**src/rtl/hamming_decoder_if.sv**
```systemverilog
// Byte-in / word-out handshake bundle for the SECDED Hamming decoder.
interface hamming_decoder_if;
  logic [7:0]  in_byte;
  logic        in_valid;
  logic        in_ready;
  logic [10:0] out_data;
  logic [3:0]  out_syn;
  logic [1:0]  out_status;
  logic        out_valid;
  logic        out_ready;

  modport slave (
    input  in_byte, in_valid, out_ready,
    output in_ready, out_data, out_syn, out_status, out_valid
  );

  modport master (
    output in_byte, in_valid, out_ready,
    input  in_ready, out_data, out_syn, out_status, out_valid
  );
endinterface

```
**src/rtl/hamming_decoder.sv**
```systemverilog
// Byte-serial SECDED (16,11) Hamming decoder: high byte then low byte in, data+status out.
// Optional saturating error counters are built when HAMMING_ERR_CNT_EN is defined.
module hamming_decoder #(
  parameter int CNT_W = 8
) (
  input  logic             clk,
  input  logic             reset,
  input  logic             sync,
  hamming_decoder_if.slave bus,
  output logic [CNT_W-1:0] sec_cnt,
  output logic [CNT_W-1:0] ded_cnt
);
  typedef enum logic [1:0] {WAIT_HI, WAIT_LO, OUT} state_e;

  state_e      state_q, state_d;
  logic [7:0]  hi_q, hi_d;
  logic [10:0] data_q, data_d;
  logic [3:0]  syn_q, syn_d;
  logic [1:0]  st_q, st_d;

  logic [15:0] cw, fix;
  logic [3:0]  syn;
  logic        par;
  logic [1:0]  st;
  logic [10:0] dec;
  logic        in_rdy, out_vld, load;

  // Word bit i is codeword position i, so syndrome masks follow the index bits.
  always_comb begin
    cw     = {hi_q, bus.in_byte};
    syn[0] = ^(cw & 16'hAAAA);
    syn[1] = ^(cw & 16'hCCCC);
    syn[2] = ^(cw & 16'hF0F0);
    syn[3] = ^(cw & 16'hFF00);
    par    = ^cw;
    fix    = cw;
    if (par) fix[syn] = ~cw[syn];
    dec    = {fix[15:9], fix[7:5], fix[3]};
    if (par)            st = 2'b01;
    else if (syn != '0) st = 2'b10;
    else                st = 2'b00;
  end

  always_comb begin
    state_d = state_q;
    hi_d    = hi_q;
    in_rdy  = 1'b0;
    out_vld = 1'b0;
    load    = 1'b0;
    case (state_q)
      WAIT_HI: begin
        in_rdy = 1'b1;
        if (bus.in_valid) begin
          hi_d    = bus.in_byte;
          state_d = WAIT_LO;
        end
      end
      WAIT_LO: begin
        in_rdy = 1'b1;
        if (bus.in_valid) begin
          load    = 1'b1;
          state_d = OUT;
        end
      end
      OUT: begin
        out_vld = 1'b1;
        if (bus.out_ready) state_d = WAIT_HI;
      end
      default: state_d = WAIT_HI;
    endcase
    // Flush wins over any handshake in flight, including a low-byte accept.
    if (sync) begin
      state_d = WAIT_HI;
      hi_d    = '0;
      load    = 1'b0;
    end
  end

  always_comb begin
    data_d = load ? dec : data_q;
    syn_d  = load ? syn : syn_q;
    st_d   = load ? st  : st_q;
  end

  always_ff @(posedge clk or posedge reset) begin
    if (reset) begin
      state_q <= WAIT_HI;
      hi_q    <= '0;
      data_q  <= '0;
      syn_q   <= '0;
      st_q    <= '0;
    end else begin
      state_q <= state_d;
      hi_q    <= hi_d;
      data_q  <= data_d;
      syn_q   <= syn_d;
      st_q    <= st_d;
    end
  end

  assign bus.in_ready   = in_rdy;
  assign bus.out_valid  = out_vld;
  assign bus.out_data   = data_q;
  assign bus.out_syn    = syn_q;
  assign bus.out_status = st_q;

`ifdef HAMMING_ERR_CNT_EN
  logic [CNT_W-1:0] sec_q, sec_d, ded_q, ded_d;

  always_comb begin
    sec_d = sec_q;
    ded_d = ded_q;
    if (load && st == 2'b01 && sec_q != '1) sec_d = sec_q + 1'b1;
    if (load && st == 2'b10 && ded_q != '1) ded_d = ded_q + 1'b1;
  end

  always_ff @(posedge clk or posedge reset) begin
    if (reset) begin
      sec_q <= '0;
      ded_q <= '0;
    end else begin
      sec_q <= sec_d;
      ded_q <= ded_d;
    end
  end

  assign sec_cnt = sec_q;
  assign ded_cnt = ded_q;
`else
  assign sec_cnt = '0;
  assign ded_cnt = '0;
`endif
endmodule

```
**src/flat_wrapper.sv**
```systemverilog
// flat-port wrapper written by rule: the top's interface ports become plain ports
module hamming_decoder_flat 
#(
  parameter int CNT_W = 8
)
  (clk, reset, sync, sec_cnt, ded_cnt, bus_in_byte, bus_in_valid, bus_out_ready, bus_in_ready, bus_out_data, bus_out_syn, bus_out_status, bus_out_valid);
  hamming_decoder_if bus_i ();
  input  logic clk;
  input  logic reset;
  input  logic sync;
  output logic [CNT_W-1:0] sec_cnt;
  output logic [CNT_W-1:0] ded_cnt;
  input wire logic [$bits(bus_i.in_byte)-1:0] bus_in_byte;
  input wire logic [$bits(bus_i.in_valid)-1:0] bus_in_valid;
  input wire logic [$bits(bus_i.out_ready)-1:0] bus_out_ready;
  output wire logic [$bits(bus_i.in_ready)-1:0] bus_in_ready;
  output wire logic [$bits(bus_i.out_data)-1:0] bus_out_data;
  output wire logic [$bits(bus_i.out_syn)-1:0] bus_out_syn;
  output wire logic [$bits(bus_i.out_status)-1:0] bus_out_status;
  output wire logic [$bits(bus_i.out_valid)-1:0] bus_out_valid;
  assign bus_i.in_byte = bus_in_byte;
  assign bus_i.in_valid = bus_in_valid;
  assign bus_i.out_ready = bus_out_ready;
  assign bus_in_ready = bus_i.in_ready;
  assign bus_out_data = bus_i.out_data;
  assign bus_out_syn = bus_i.out_syn;
  assign bus_out_status = bus_i.out_status;
  assign bus_out_valid = bus_i.out_valid;
  hamming_decoder #(.CNT_W(CNT_W)) u_core (.clk(clk), .reset(reset), .sync(sync), .bus(bus_i), .sec_cnt(sec_cnt), .ded_cnt(ded_cnt));
endmodule
```
**config.mk**
```make
export PLATFORM = asap7
export DESIGN_NAME = hamming_decoder_flat
export DESIGN_NICKNAME = d
export VERILOG_FILES = /design/src/rtl/hamming_decoder_if.sv /design/src/rtl/hamming_decoder.sv /design/src/flat_wrapper.sv
export SDC_FILE = /design/constraint.sdc
export NUM_CORES = 1
export LEC_CHECK = 0
export BUFFER_PORTS_ARGS = -buffer_cell BUFx4_ASAP7_75t_R
export CORE_ASPECT_RATIO = 0.6
export CORE_MARGIN = 1
export CORE_UTILIZATION = 30
export CORNER = BC
export DETAILED_ROUTE_END_ITERATION = 8
export MAX_ROUTING_LAYER = M5
export PLACE_DENSITY = 0.47
export SETUP_SLACK_MARGIN = 20.0
export SLEW_MARGIN = 10
export SYNTH_ARGS = -nofsm -noshare
export SYNTH_HDL_FRONTEND = slang
export SYNTH_SLANG_ARGS = --single-unit
```
**constraint.sdc**
```tcl
# times in ps, capacitances in fF
create_clock -name clk -period 410 [get_ports clk]
set_input_delay 82 -clock clk [delete_from_list [all_inputs] [get_ports clk]]
set_output_delay 82 -clock clk [all_outputs]
set_load 3 [all_outputs]
```
Word-level counts from Yosys, hierarchy flattened

Cells that the tools add are included.
W data, S select, Z words.

$lt $le $gt $ge: 2
Equality and inequality tests: 5
Multiplexer cells: 21
Bitwise operators: 1
Reduce and logical (&&, ||, !) cells: 13

Operator list:

| operator             | count |
|---|---|
| $reduce_xor A16 Y1   | 5 |
| $mux W8              | 3 |
| $bwmux W16           | 1 |
| $mux W16             | 1 |
| $mux W2              | 6 |
| $ne A3 B3 Y1 const B | 3 |
| $mux W1              | 7 |
| $pmux W2 S3          | 1 |
| $lt A4 B5 Y1 const B | 1 |
| $bmux W1 S4          | 1 |
| $demux W1 S4         | 1 |
| $ge A4 B1 Y1 const B | 1 |
| $reduce_bool A2 Y1   | 2 |
| $reduce_bool A4 Y1   | 1 |
| $reduce_and A3 Y1    | 1 |
| $eq A2 B1 Y1 const B | 1 |
| $eq A2 B2 Y1 const B | 1 |
| $logic_not A2 Y1     | 1 |
| $reduce_and A2 Y1    | 1 |
| $reduce_or A2 Y1     | 1 |
| $logic_and A1 B1 Y1  | 1 |
| $not A1 Y1           | 1 |

Flip-flop bits (word level): 27
Output and inout bits: 35
Logic and storage cells: 47

Longest topological paths before layout

Gate-level depths: netlist (run 1).

Depth in word-level cells: 7
Depth in mapped cells: 10
Depth with buffers taken out: 8

Least setup slack after synthesis (run 1)

OpenSTA, ideal clock, no wires.

Kind: input port to flip-flop
Start: input port bus_in_byte[7]
End: register u_core.data_q[7] (netlist: u_core.bus.out_data[7])
Setup time: 5.2 ps
Arrival: 284.0 ps
Data required time: 404.8 ps
Path slack: 120.9 ps
Stages on the path: 9
Path buffers: 1
Cells stage by stage: XNOR2x2 > XNOR2x1 > XOR2x2 > NAND2x1 > OAI22x1 > OR4x1 > OA211x2 > BUFx6f > OA21x2

Word-level cells in the longest chain between the ends: 7

RTL lines:

| what                                                                      | line                                                                | text |
|---|---|---|
| start: declaration                                                        | flat_wrapper.sv:13                                                  | `input wire logic [$bits(bus_i.in_byte)-1:0] bus_in_byte;` |
| $reduce_xor A16 Y1 (on tied branches)                                     | hamming_decoder.sv:31, hamming_decoder.sv:32, hamming_decoder.sv:33 |  |
| $lt A4 B5 Y1 (not written as such) / $ge A4 B1 Y1 (equally long branches) | hamming_decoder.sv:37                                               | `if (par) fix[syn] = ~cw[syn];` |
| $logic_and A1 B1 Y1 (not written as such)                                 | hamming_decoder.sv:37                                               |  |
| $mux W1 (not written as such)                                             | hamming_decoder.sv:37                                               |  |
| $demux W1 S4                                                              | hamming_decoder.sv:37                                               |  |
| $bwmux W16                                                                | hamming_decoder.sv:37                                               |  |
| $mux W16 *                                                                | hamming_decoder.sv:37                                               |  |
| end signal: assignment                                                    | hamming_decoder.sv:95                                               | `data_q <= data_d;` |
| end: declaration                                                          | hamming_decoder.sv:17                                               | `logic [10:0] data_q, data_d;` |

Mark *: on every way between the ends. The rest lies on a longest branch, timed or not. The select of a mux whose other input is x is not followed.
A chain may end at the register's enable or synchronous reset.

Worst setup path after layout (run 1)

Start: register u_core.hi_q[3]
End: register u_core.data_q[8] (netlist: u_core.bus.out_data[8])

Word-level cells in the longest chain between the ends: 7

RTL lines:

| what                                                                      | line                                                                | text |
|---|---|---|
| start: declaration                                                        | hamming_decoder.sv:16                                               | `logic [7:0] hi_q, hi_d;` |
| start signal: assignment                                                  | hamming_decoder.sv:94                                               | `hi_q <= hi_d;` |
| $reduce_xor A16 Y1 (on tied branches)                                     | hamming_decoder.sv:31, hamming_decoder.sv:32, hamming_decoder.sv:34 |  |
| $lt A4 B5 Y1 (not written as such) / $ge A4 B1 Y1 (equally long branches) | hamming_decoder.sv:37                                               |  |
| $logic_and A1 B1 Y1 (not written as such)                                 | hamming_decoder.sv:37                                               |  |
| $mux W1 (not written as such)                                             | hamming_decoder.sv:37                                               |  |
| $demux W1 S4                                                              | hamming_decoder.sv:37                                               |  |
| $bwmux W16                                                                | hamming_decoder.sv:37                                               |  |
| $mux W16 *                                                                | hamming_decoder.sv:37                                               |  |

Marked as above.

==> flow_metrics.py, run 1 <==
metrics = {
    "clocking": {
        "clock_latency_ps": 42,
        "hold_buffers": 0,
        "cts-resized-gates": 0,
        "clk_path_buf_depth": 2,
        "cts_setup_buffers": 0,
        "cts_max_level": 1,
        "cts_buffers": 3,
        "clk_pin_slew_ps": 22,
        "cts-root-buf": "BUFx4",
        "cts_tree": "built",
        "cts_sinks": 27,
    },
    "sta": {
        "fin_crit_sh_pct": 77.4,
        "holdWs_ps": 48.4,
        "fin_skew_ps": 2.56,
        "max_freq_mhz": 3150,
        "slew_violations": 0,
        "hold_violations": 0,
        "finalCriticalPeriod_ps": 317,
        "rsz0062_at_grt": "false",
        "fin_setup_tns_ps": 0,
        "max-slew-margin-rel_pct": 43.9,
        "setup_viol": 0,
        "tightest_slew_ps": 179,
    },
    "drt": {
        "drc": 0,
        "routed_wl_um": 645,
        "wl_per_cell_um": 1.90,
        "ant_nets": 0,
        "drt_iter0_drc": 31,
        "viasPerCell": 6.23,
        "vias": 2113,
        "first_pass_iters": 2,
    },
    "die": {
        "rows": 28,
        "initial_core_util_pct": 31.0,
        "die_area_um2": 146,
        "top_level_ports": 48,
        "coreArea_um2": 97.6,
        "die_h_um": 9.78,
        "die_w_um": 15.0,
    },
    "synth": {
        "synth.distinct_cells": 27,
        "synth_cells": 230,
        "syn_area_per_cell_um2": 0.132,
        "ys_seq_area_share_pct": 33.8,
        "ys_ff_latch": 27,
        "synth_area_um2": 30.3,
        "ys_warn_count": 1,
    },
    "power_and_ir_drop": {
        "clkPwrFrac_pct": 9.1,
        "swShare_pct": 43.4,
        "seqPwrFrac_pct": 26.6,
        "switchingPower_uw": 254,
        "intPower_uw": 331,
        "power.density_nw_per_um2": 16500,
        "comb_power_share_pct": 64.3,
        "ir_drop_v": 0.00393,
        "p_leak_uw": 0.0197,
    },
    "grt": {
        "grt_pass1_vias": 1869,
        "grt_pass1_wl_um": 1000,
        "grt_max_degree": 32,
        "grtUsageTotal_pct": 7.09,
        "grt_remaining_overflow": 0,
    },
    "worst_setup_path": {
        "required_ps": 450,
        "cp-start-kind": "flop",
        "cp.arrival_ps": 357,
        "cp-end-kind": "flop",
        "crit_end": "u_core.bus.out_data[8]",
        "reg2reg_from": "u_core.hi_q[3]",
        "crit_start": "u_core.hi_q[3]",
        "worstReg2RegEnd": "u_core.bus.out_data[8]",
        "worstPathMaxFanout": 14,
        "reg2regPathDepth": 8,
        "crit_type": "flop to flop",
        "rrSetupSlack_ps": 93,
    },
    "placed_design": {
        "routabilityCongestion": 0.565,
        "io_buffer_count": 31,
        "dp_hpwl_um": 492,
    },
    "finish": {
        "nNetsFinal": 297,
        "drive_above_1_share_pct": 38.5,
        "area_delta_synth_final_pct": 17.1,
        "antenna_cells": 0,
        "fill_cells": 528,
    },
    "flow_run": {
        "max_cap_violations": 0,
    },
    "run_status": {
        "status": "completed",
    },
    "hold_path": {
        "hold_class": "flop to flop",
    },
}
## metrics by stage
step                      utilization [%]  instance area (µm²)  setup WS, ps  power (µW)  instances
after floorplan                         -                 32.0           121         474        271
after global placement               35.9                 35.0          64.2         538        335
after detailed placement             35.9                 35.0          59.6         538        335
after CTS                            36.3                 35.4          92.3         590        339
after global routing                 36.3                 35.4          82.3         609        339
final                                36.3                 35.4          92.6         586        339
## area by class of cell
class | count | area, µm² | share of cell area [%]
Clock buffer | 4 | 0.379 | 1.07
Inverter | 31 | 1.36 | 3.83
Multi-Input combinational cell | 146 | 16.7 | 47.1
Sequential cell | 27 | 10.2 | 28.9
Tap cell | 56 | 1.63 | 4.61
Tie cell | 43 | 1.88 | 5.31
Timing Repair Buffer | 32 | 3.25 | 9.18
## power groups by stage
stage	Combinational [µW]	Clock, µW	Sequential [µW]
4_1_cts	379	54.2	156
5_1_grt	393	56.8	159
3_3_place_gp	379	0	159
6_report	377	53.1	156
2_1_floorplan	318	0	155
3_5_place_dp	378	0	160
## placed cells by master (no fill, tap or decap)
cell and instances:
AND2x2 5, AND4x1 3, AND4x2 1, AO21x1 1, AOI211x1 1, AOI21x1 10, AOI22x1 1, BUFx2 1
BUFx3 1, BUFx4 34, DFFASRHQNx1 27, INVx1 31, NAND2x1 23, NAND2x2 1, NOR2x1 6, OA211x2 21
OA21x2 20, OAI22x1 2, OR2x2 2, OR3x1 14, OR3x2 2, OR4x1 4, TIEHIx1 27, TIELOx1 16
XNOR2x1 5, XNOR2x2 19, XOR2x1 3, XOR2x2 2
## Yosys cell counts
library cell  count  area share, %
AND2x2            5            1.4
AND4x1            3            1.0
AND4x2            1           0.39
AO21x1            1           0.29
AOI211x1          1           0.58
AOI21x1          10            3.9
AOI22x1           1           0.48
BUFx2            22            5.3
BUFx6f            2           0.96
DFFASRHQNx1      27             34
INVx1            31            4.5
NAND2x1          23            6.7
NAND2x2           1           0.48
NOR2x1            6            1.7
OA211x2          21            8.1
OA21x2           20            6.7
OAI22x1           2           0.96
OR2x2             2           0.58
OR3x1            14            4.0
OR3x2             2           0.67
OR4x1             4            1.3
TIEHIx1           1           0.14
TIELOx1           1           0.14
XNOR2x1           5            2.9
XNOR2x2          19             10
XOR2x1            3            1.7
XOR2x2            2            1.1
## worst min path at each step
| stage | slack [ps] | to | start | cells after the start |
|---|---|---|---|---|
| after floorplan | 47 | u_core.bus.out_syn[0] | u_core.bus.out_syn[0] | 2 |
| after global placement | 48 | u_core.bus.out_syn[3] | u_core.bus.out_syn[3] | 2 |
| after CTS | 48 | u_core.bus.out_syn[0] | u_core.bus.out_syn[0] | 2 |
| final | 48 | u_core.bus.out_syn[0] | u_core.bus.out_syn[0] | 2 |
| after detailed placement | 48 | u_core.bus.out_syn[0] | u_core.bus.out_syn[0] | 2 |
| after global routing | 51 | u_core.bus.out_syn[0] | u_core.bus.out_syn[0] | 2 |
## cell families after synthesis
group | share of synthesized area [%]
buffers and inverters | 10.7
xor gates and xnor gates | 15.8
AOI/OAI and AO/OA | 21.0
and+or+nand+nor | 18.4
other | 0.289
DFF | 33.8
## flip-flops by register name (all words and copies together), names as in the netlist
signal and count:
u_core.bus.out_syn 4, u_core.bus.out_status 2, u_core.state_q 2, u_core.bus.out_data 11, u_core.hi_q 8
## metal layers
| layer | part of all wire [%] | wire, µm | vias up | track usage (%) |
|---|---|---|---|---|
| M7 | 0 | 0 | - | - |
| M6 | 0 | 0 | 0 | - |
| M5 | 2.8 | 18 | 0 | 1.08 |
| M4 | 6.8 | 44 | 29 | 1.95 |
| M3 | 39 | 254 | 102 | 8.54 |
| M2 | 51 | 328 | 1188 | 15.3 |
| M1 | - | - | 794 | - |
## critical path: stages, from the launching register on
cell and delay (ps):
DFFASRHQNx1 62, XOR2x1 29, XOR2x1 24, XNOR2x1 44, NAND2x1 47, OAI22x1 15
OR4x1 27, OA211x2 39, OA21x2 21
Power figures use the tool's default switching activity.
==> run 2: changes to the inputs <==
==> constraint.sdc (replaced) <==
# times in ps, capacitances in fF
create_clock -name clk -period 330 [get_ports clk]
set_input_delay 66 -clock clk [delete_from_list [all_inputs] [get_ports clk]]
set_output_delay 66 -clock clk [all_outputs]
set_load 3 [all_outputs]
==> run 2 against run 1 <==
  * Wire length up 1.6%
  * Design area increased by 1.6%
  * Core utilization is 0.60 points higher
  * Largest cell class unchanged
  * Sequential power grew 24%
  * Highest routed layer unchanged
  * Critical path type unchanged
==> flow_metrics.py, run 2 (synthesis gave the netlist of run 1 again) <==
metrics = {
    "sta": {
        "max_freq_mhz": 3380,
        "hold_violations": 0,
        "fin_setup_tns_ps": 0,
        "fin_skew_ps": 2.28,
        "finalCriticalPeriod_ps": 296,
        "holdWs_ps": 43.8,
        "tightest_slew_ps": 176,
        "setup_viol": 0,
        "fin_crit_sh_pct": 89.8,
        "rsz0062_at_grt": "false",
        "slew_violations": 0,
        "max-slew-margin-rel_pct": 45.1,
    },
    "die": {
        "coreArea_um2": 97.6,
        "rows": 28,
        "die_area_um2": 146,
        "die_h_um": 9.78,
        "top_level_ports": 48,
        "die_w_um": 15.0,
        "initial_core_util_pct": 31.0,
    },
    "drt": {
        "first_pass_iters": 4,
        "drt_iter0_drc": 67,
        "ant_nets": 0,
        "wl_per_cell_um": 1.90,
        "routed_wl_um": 655,
        "viasPerCell": 6.28,
        "vias": 2168,
        "drc": 0,
    },
    "worst_setup_path": {
        "cp.arrival_ps": 335,
        "crit_type": "flop to flop",
        "worstPathMaxFanout": 11,
        "cp-end-kind": "flop",
        "crit_chain": "XNOR2x1, XOR2x1, XNOR2x1, NAND2x1, OAI22x1, OR4x1, OA211x2, OA21x2",
        "cp-start-kind": "flop",
        "crit_slowest_cell": "DFFASRHQNx1",
        "slowest_delay_ps": 64,
        "crit_path_frequent_cell": "XNOR2x1",
        "required_ps": 369,
        "reg2reg_from": "u_core.hi_q[7]",
        "crit_start": "u_core.hi_q[7]",
    },
    "clocking": {
        "cts_max_level": 1,
        "cts_sinks": 27,
        "cts-resized-gates": 0,
        "clk_path_buf_depth": 2,
        "cts_buffers": 3,
        "cts-root-buf": "BUFx4",
        "clk_pin_slew_ps": 21,
        "clock_latency_ps": 41,
        "hold_buffers": 0,
        "cts_tree": "built",
        "cts_setup_buffers": 0,
    },
    "power_and_ir_drop": {
        "power.density_nw_per_um2": 20400,
        "p_leak_uw": 0.0204,
        "total_power_uw": 734,
        "ir_drop_v": 0.00490,
    },
    "hold_path": {
        "min_from": "bus_in_valid",
        "hold_class": "input pin to flop",
    },
    "placed_design": {
        "post_dp_cell_area_um2": 35.6,
        "dp_hpwl_um": 505,
        "io_buffer_count": 31,
        "routabilityCongestion": 0.596,
    },
    "finish": {
        "fill_cells": 501,
        "drive_above_1_share_pct": 39.8,
        "final_common_cell": "BUFx4",
        "antenna_cells": 0,
        "nNetsFinal": 303,
        "regArea_um2": 10.2,
        "largest_reg_flops": 11,
        "area_delta_synth_final_pct": 19.0,
        "multi_input_area_um2": 16.7,
        "fin_area_um2": 36.0,
        "layout_common_cells": "BUFx4, INVx1, DFFASRHQNx1, TIEHIx1, NAND2x1",
    },
    "grt": {
        "grt_pass1_vias": 1933,
        "grt_max_degree": 28,
        "grt_remaining_overflow": 0,
        "grt_pass1_wl_um": 1010,
        "grtUsageTotal_pct": 7.10,
    },
    "run_status": {
        "status": "completed",
    },
    "flow_run": {
        "max_cap_violations": 0,
    },
}
[run 2: final timing paths]
check | end | slack [ps] | depth (start not counted)
worst max-delay path | u_core.bus.out_data[10] | 34 | 8
worst min-delay path | u_core.state_q[0] | 44 | 2
worst max register to register | u_core.bus.out_data[10] | 34 | 8
worst min register to register | u_core.bus.out_syn[3] | 49 | 2
max in group asynchronous | u_core.state_q[0] | 233 | 2
min in group asynchronous | u_core.bus.out_data[3] | 71 | 2
[run 2: per-stage QoR]
step	setup slack (ps)	cells	utilization, %
floorplan	56.9	271	-
global placement	21.5	341	36.5
detailed placement	20.6	341	36.5
CTS	35.9	345	36.9
global route	27.6	345	36.9
finish	33.7	345	36.9
[run 2: layer usage]
layer / vias up / track usage, % / wire [µm]
M1: 806 / - / -
M2: 1200 / 15.1 / 320
M3: 130 / 8.69 / 263
M4: 32 / 2.14 / 51
M5: 0 / 0.935 / 20
M6: 0 / - / 0
M7: - / - / 0
[run 2: critical path: cells and delay by family, from the launching register on]
family / cells / cell delay [ps]
XOR/XNOR: 3 / 92
AO/OA/AOI/OAI: 3 / 72
flip-flops: 1 / 64
AND/OR/NAND/NOR: 2 / 58
[run 2: final cells by class]
| cell class | count | area share [%] |
|---|---|---|
| Tie cell | 43 | 5.22 |
| Clock buffer | 4 | 1.05 |
| Multi-Input combinational cell | 146 | 46.3 |
| Sequential cell | 27 | 28.4 |
| Tap cell | 56 | 4.54 |
| Inverter | 31 | 3.77 |
| Timing Repair Buffer | 38 | 10.7 |
[run 2: where the power goes]
part,internal (µW),switching (µW)
Sequential,163,29.7
Clock,26.0,38.7
Combinational,231,246
==> run 3: changes to the inputs <==
==> constraint.sdc (replaced) <==
# times in ps, capacitances in fF
create_clock -name clk -period 313 [get_ports clk]
set_input_delay 62.6 -clock clk [delete_from_list [all_inputs] [get_ports clk]]
set_output_delay 62.6 -clock clk [all_outputs]
set_load 3 [all_outputs]
==> run 3 against run 2 <==
  * Via count shrank 0.65%
  * Register-to-register slack is essentially flat
  * Count of clock-buffer cells in the layout is the same
  * Hold slack lost 3.8 ps
  * Global-route usage grew 0.17 points
  * Non-clock buffer count grew 4
  * Worst setup slack lost 1.1 ps
  * Clock skew shrank 0.13 ps
  * Maximum frequency grew 5.7%
  * Design area grew 1.4%
  * Combinational power grew 10%
  * Cell count grew 1.2%
  * Largest power group unchanged
==> flow_metrics.py, run 3 (synthesis gave the netlist of run 1 again) <==
metrics = {
    "run_status": {
        "status": "completed",
    },
    "finish": {
        "nNetsFinal": 307,
        "regArea_um2": 10.2,
        "multi_input_area_um2": 16.7,
        "antenna_cells": 0,
        "fill_cells": 516,
        "layout_common_cells": "BUFx4, INVx1, DFFASRHQNx1, TIEHIx1, NAND2x1",
        "final_common_cell": "BUFx4",
        "drive_above_1_share_pct": 40.6,
        "largest_reg_flops": 11,
        "area_delta_synth_final_pct": 20.7,
    },
    "grt": {
        "grt_pass1_vias": 1956,
        "grtUsageTotal_pct": 7.27,
        "grt_pass1_wl_um": 1040,
        "grt_max_degree": 32,
        "grt_remaining_overflow": 0,
    },
    "clocking": {
        "clock_latency_ps": 42,
        "hold_buffers": 0,
        "cts-root-buf": "BUFx4",
        "cts_max_level": 1,
        "cts_sinks": 27,
        "cts_setup_buffers": 0,
        "cts_tree": "built",
        "clk_pin_slew_ps": 22,
        "cts-resized-gates": 0,
        "cts_buffers": 3,
        "clk_path_buf_depth": 2,
    },
    "die": {
        "coreArea_um2": 97.6,
        "die_area_um2": 146,
        "die_h_um": 9.78,
        "top_level_ports": 48,
        "rows": 28,
        "die_w_um": 15.0,
        "initial_core_util_pct": 31.0,
    },
    "sta": {
        "fin_crit_sh_pct": 89.6,
        "fin_setup_tns_ps": 0,
        "tightest_slew_ps": 177,
        "slew_violations": 0,
        "max-slew-margin-rel_pct": 44.6,
        "rsz0062_at_grt": "false",
        "fin_skew_ps": 2.15,
        "hold_violations": 0,
        "setup_viol": 0,
        "finalCriticalPeriod_ps": 280,
        "max_freq_mhz": 3570,
    },
    "power_and_ir_drop": {
        "p_leak_uw": 0.0208,
        "ir_drop_v": 0.00458,
        "total_power_uw": 814,
        "power.density_nw_per_um2": 22300,
    },
    "worst_setup_path": {
        "crit_type": "flop to flop",
        "crit_start": "u_core.hi_q[3]",
        "slowest_delay_ps": 50,
        "crit_path_frequent_cell": "OA211x2",
        "cp-end-kind": "flop",
        "cp.arrival_ps": 320,
        "reg2reg_from": "u_core.hi_q[3]",
        "critPathTopFamily": "compound AO/OA/AOI/OAI gates",
        "required_ps": 352,
        "critical_path_buf_inv_count": 1,
        "crit_slowest_cell": "DFFASRHQNx1",
        "crit_chain": "BUFx3, XNOR2x2, XNOR2x1, XOR2x2, NAND2x1, OA211x2, OR4x1, OA211x2, OA21x2",
        "cp-start-kind": "flop",
        "worstPathMaxFanout": 11,
    },
    "drt": {
        "viasPerCell": 6.17,
        "routed_wl_um": 652,
        "wl_per_cell_um": 1.87,
        "ant_nets": 0,
        "drt_iter0_drc": 51,
        "vias": 2154,
        "first_pass_iters": 3,
        "drc": 0,
    },
    "placed_design": {
        "io_buffer_count": 31,
        "dp_hpwl_um": 505,
        "routabilityCongestion": 0.566,
    },
    "hold_path": {
        "min_from": "bus_out_ready",
        "hold_class": "input pin to flop",
    },
    "flow_run": {
        "max_cap_violations": 0,
    },
}
run 3: cell count changes in the layout (fill, tap and decap cells not counted):
cell    before  now
BUFx12       0    1
BUFx3        6   10
BUFx2        1    0
run 3: worst paths after layout:
path                                          end  slack (ps)  cells after the start
max                        u_core.bus.out_data[5]          33                      9
min                             u_core.state_q[1]          40                      3
max reg2reg                u_core.bus.out_data[5]          33                      9
min reg2reg                 u_core.bus.out_syn[3]          49                      2
max in group asynchronous          u_core.hi_q[3]         218                      2
min in group asynchronous  u_core.bus.out_data[9]          67                      2
run 3: worst reg2reg max path, stage by stage, from the launching register on:
cell and delay [ps]:
DFFASRHQNx1 50, BUFx3 20, XNOR2x2 27, XNOR2x1 18, XOR2x2 41, NAND2x1 10
OA211x2 29, OR4x1 27, OA211x2 36, OA21x2 22
run 3: where the power goes:
part           switching, µW  internal (µW)
registers               30.0            172
logic                    266            259
clock network           42.2           44.8
run 3: routing by layer:
| metal | vias to the layer above | wire length, µm | track usage, % |
|---|---|---|---|
| M1 | 818 | - | - |
| M2 | 1210 | 341 | 15.9 |
| M5 | 0 | 16 | 0.963 |
| M3 | 97 | 256 | 8.81 |
| M6 | 0 | 0 | - |
| M7 | - | 0 | - |
| M4 | 29 | 38 | 1.90 |
run 3: final cells by class:
class,instances,area share (%)
clock buffer,4,1.48
multi-input combinational,146,45.7
inverter,31,3.71
timing repair buffer,42,11.5
sequential,27,28.0
tap,56,4.47
tie,43,5.15
run 3: through the flow:
step	util [%]	cells	worst slack, ps	cell area [µm²]	hold slack, ps
6_report	37.4	349	32.6	36.5	40.1
5_1_grt	37.4	349	23.7	36.5	38.1
4_1_cts	37.4	349	33.6	36.5	38.7
3_5_place_dp	36.9	345	16.1	36.0	48.1
3_3_place_gp	36.9	345	16.0	36.0	48.1
2_1_floorplan	-	271	43.3	32.0	46.9
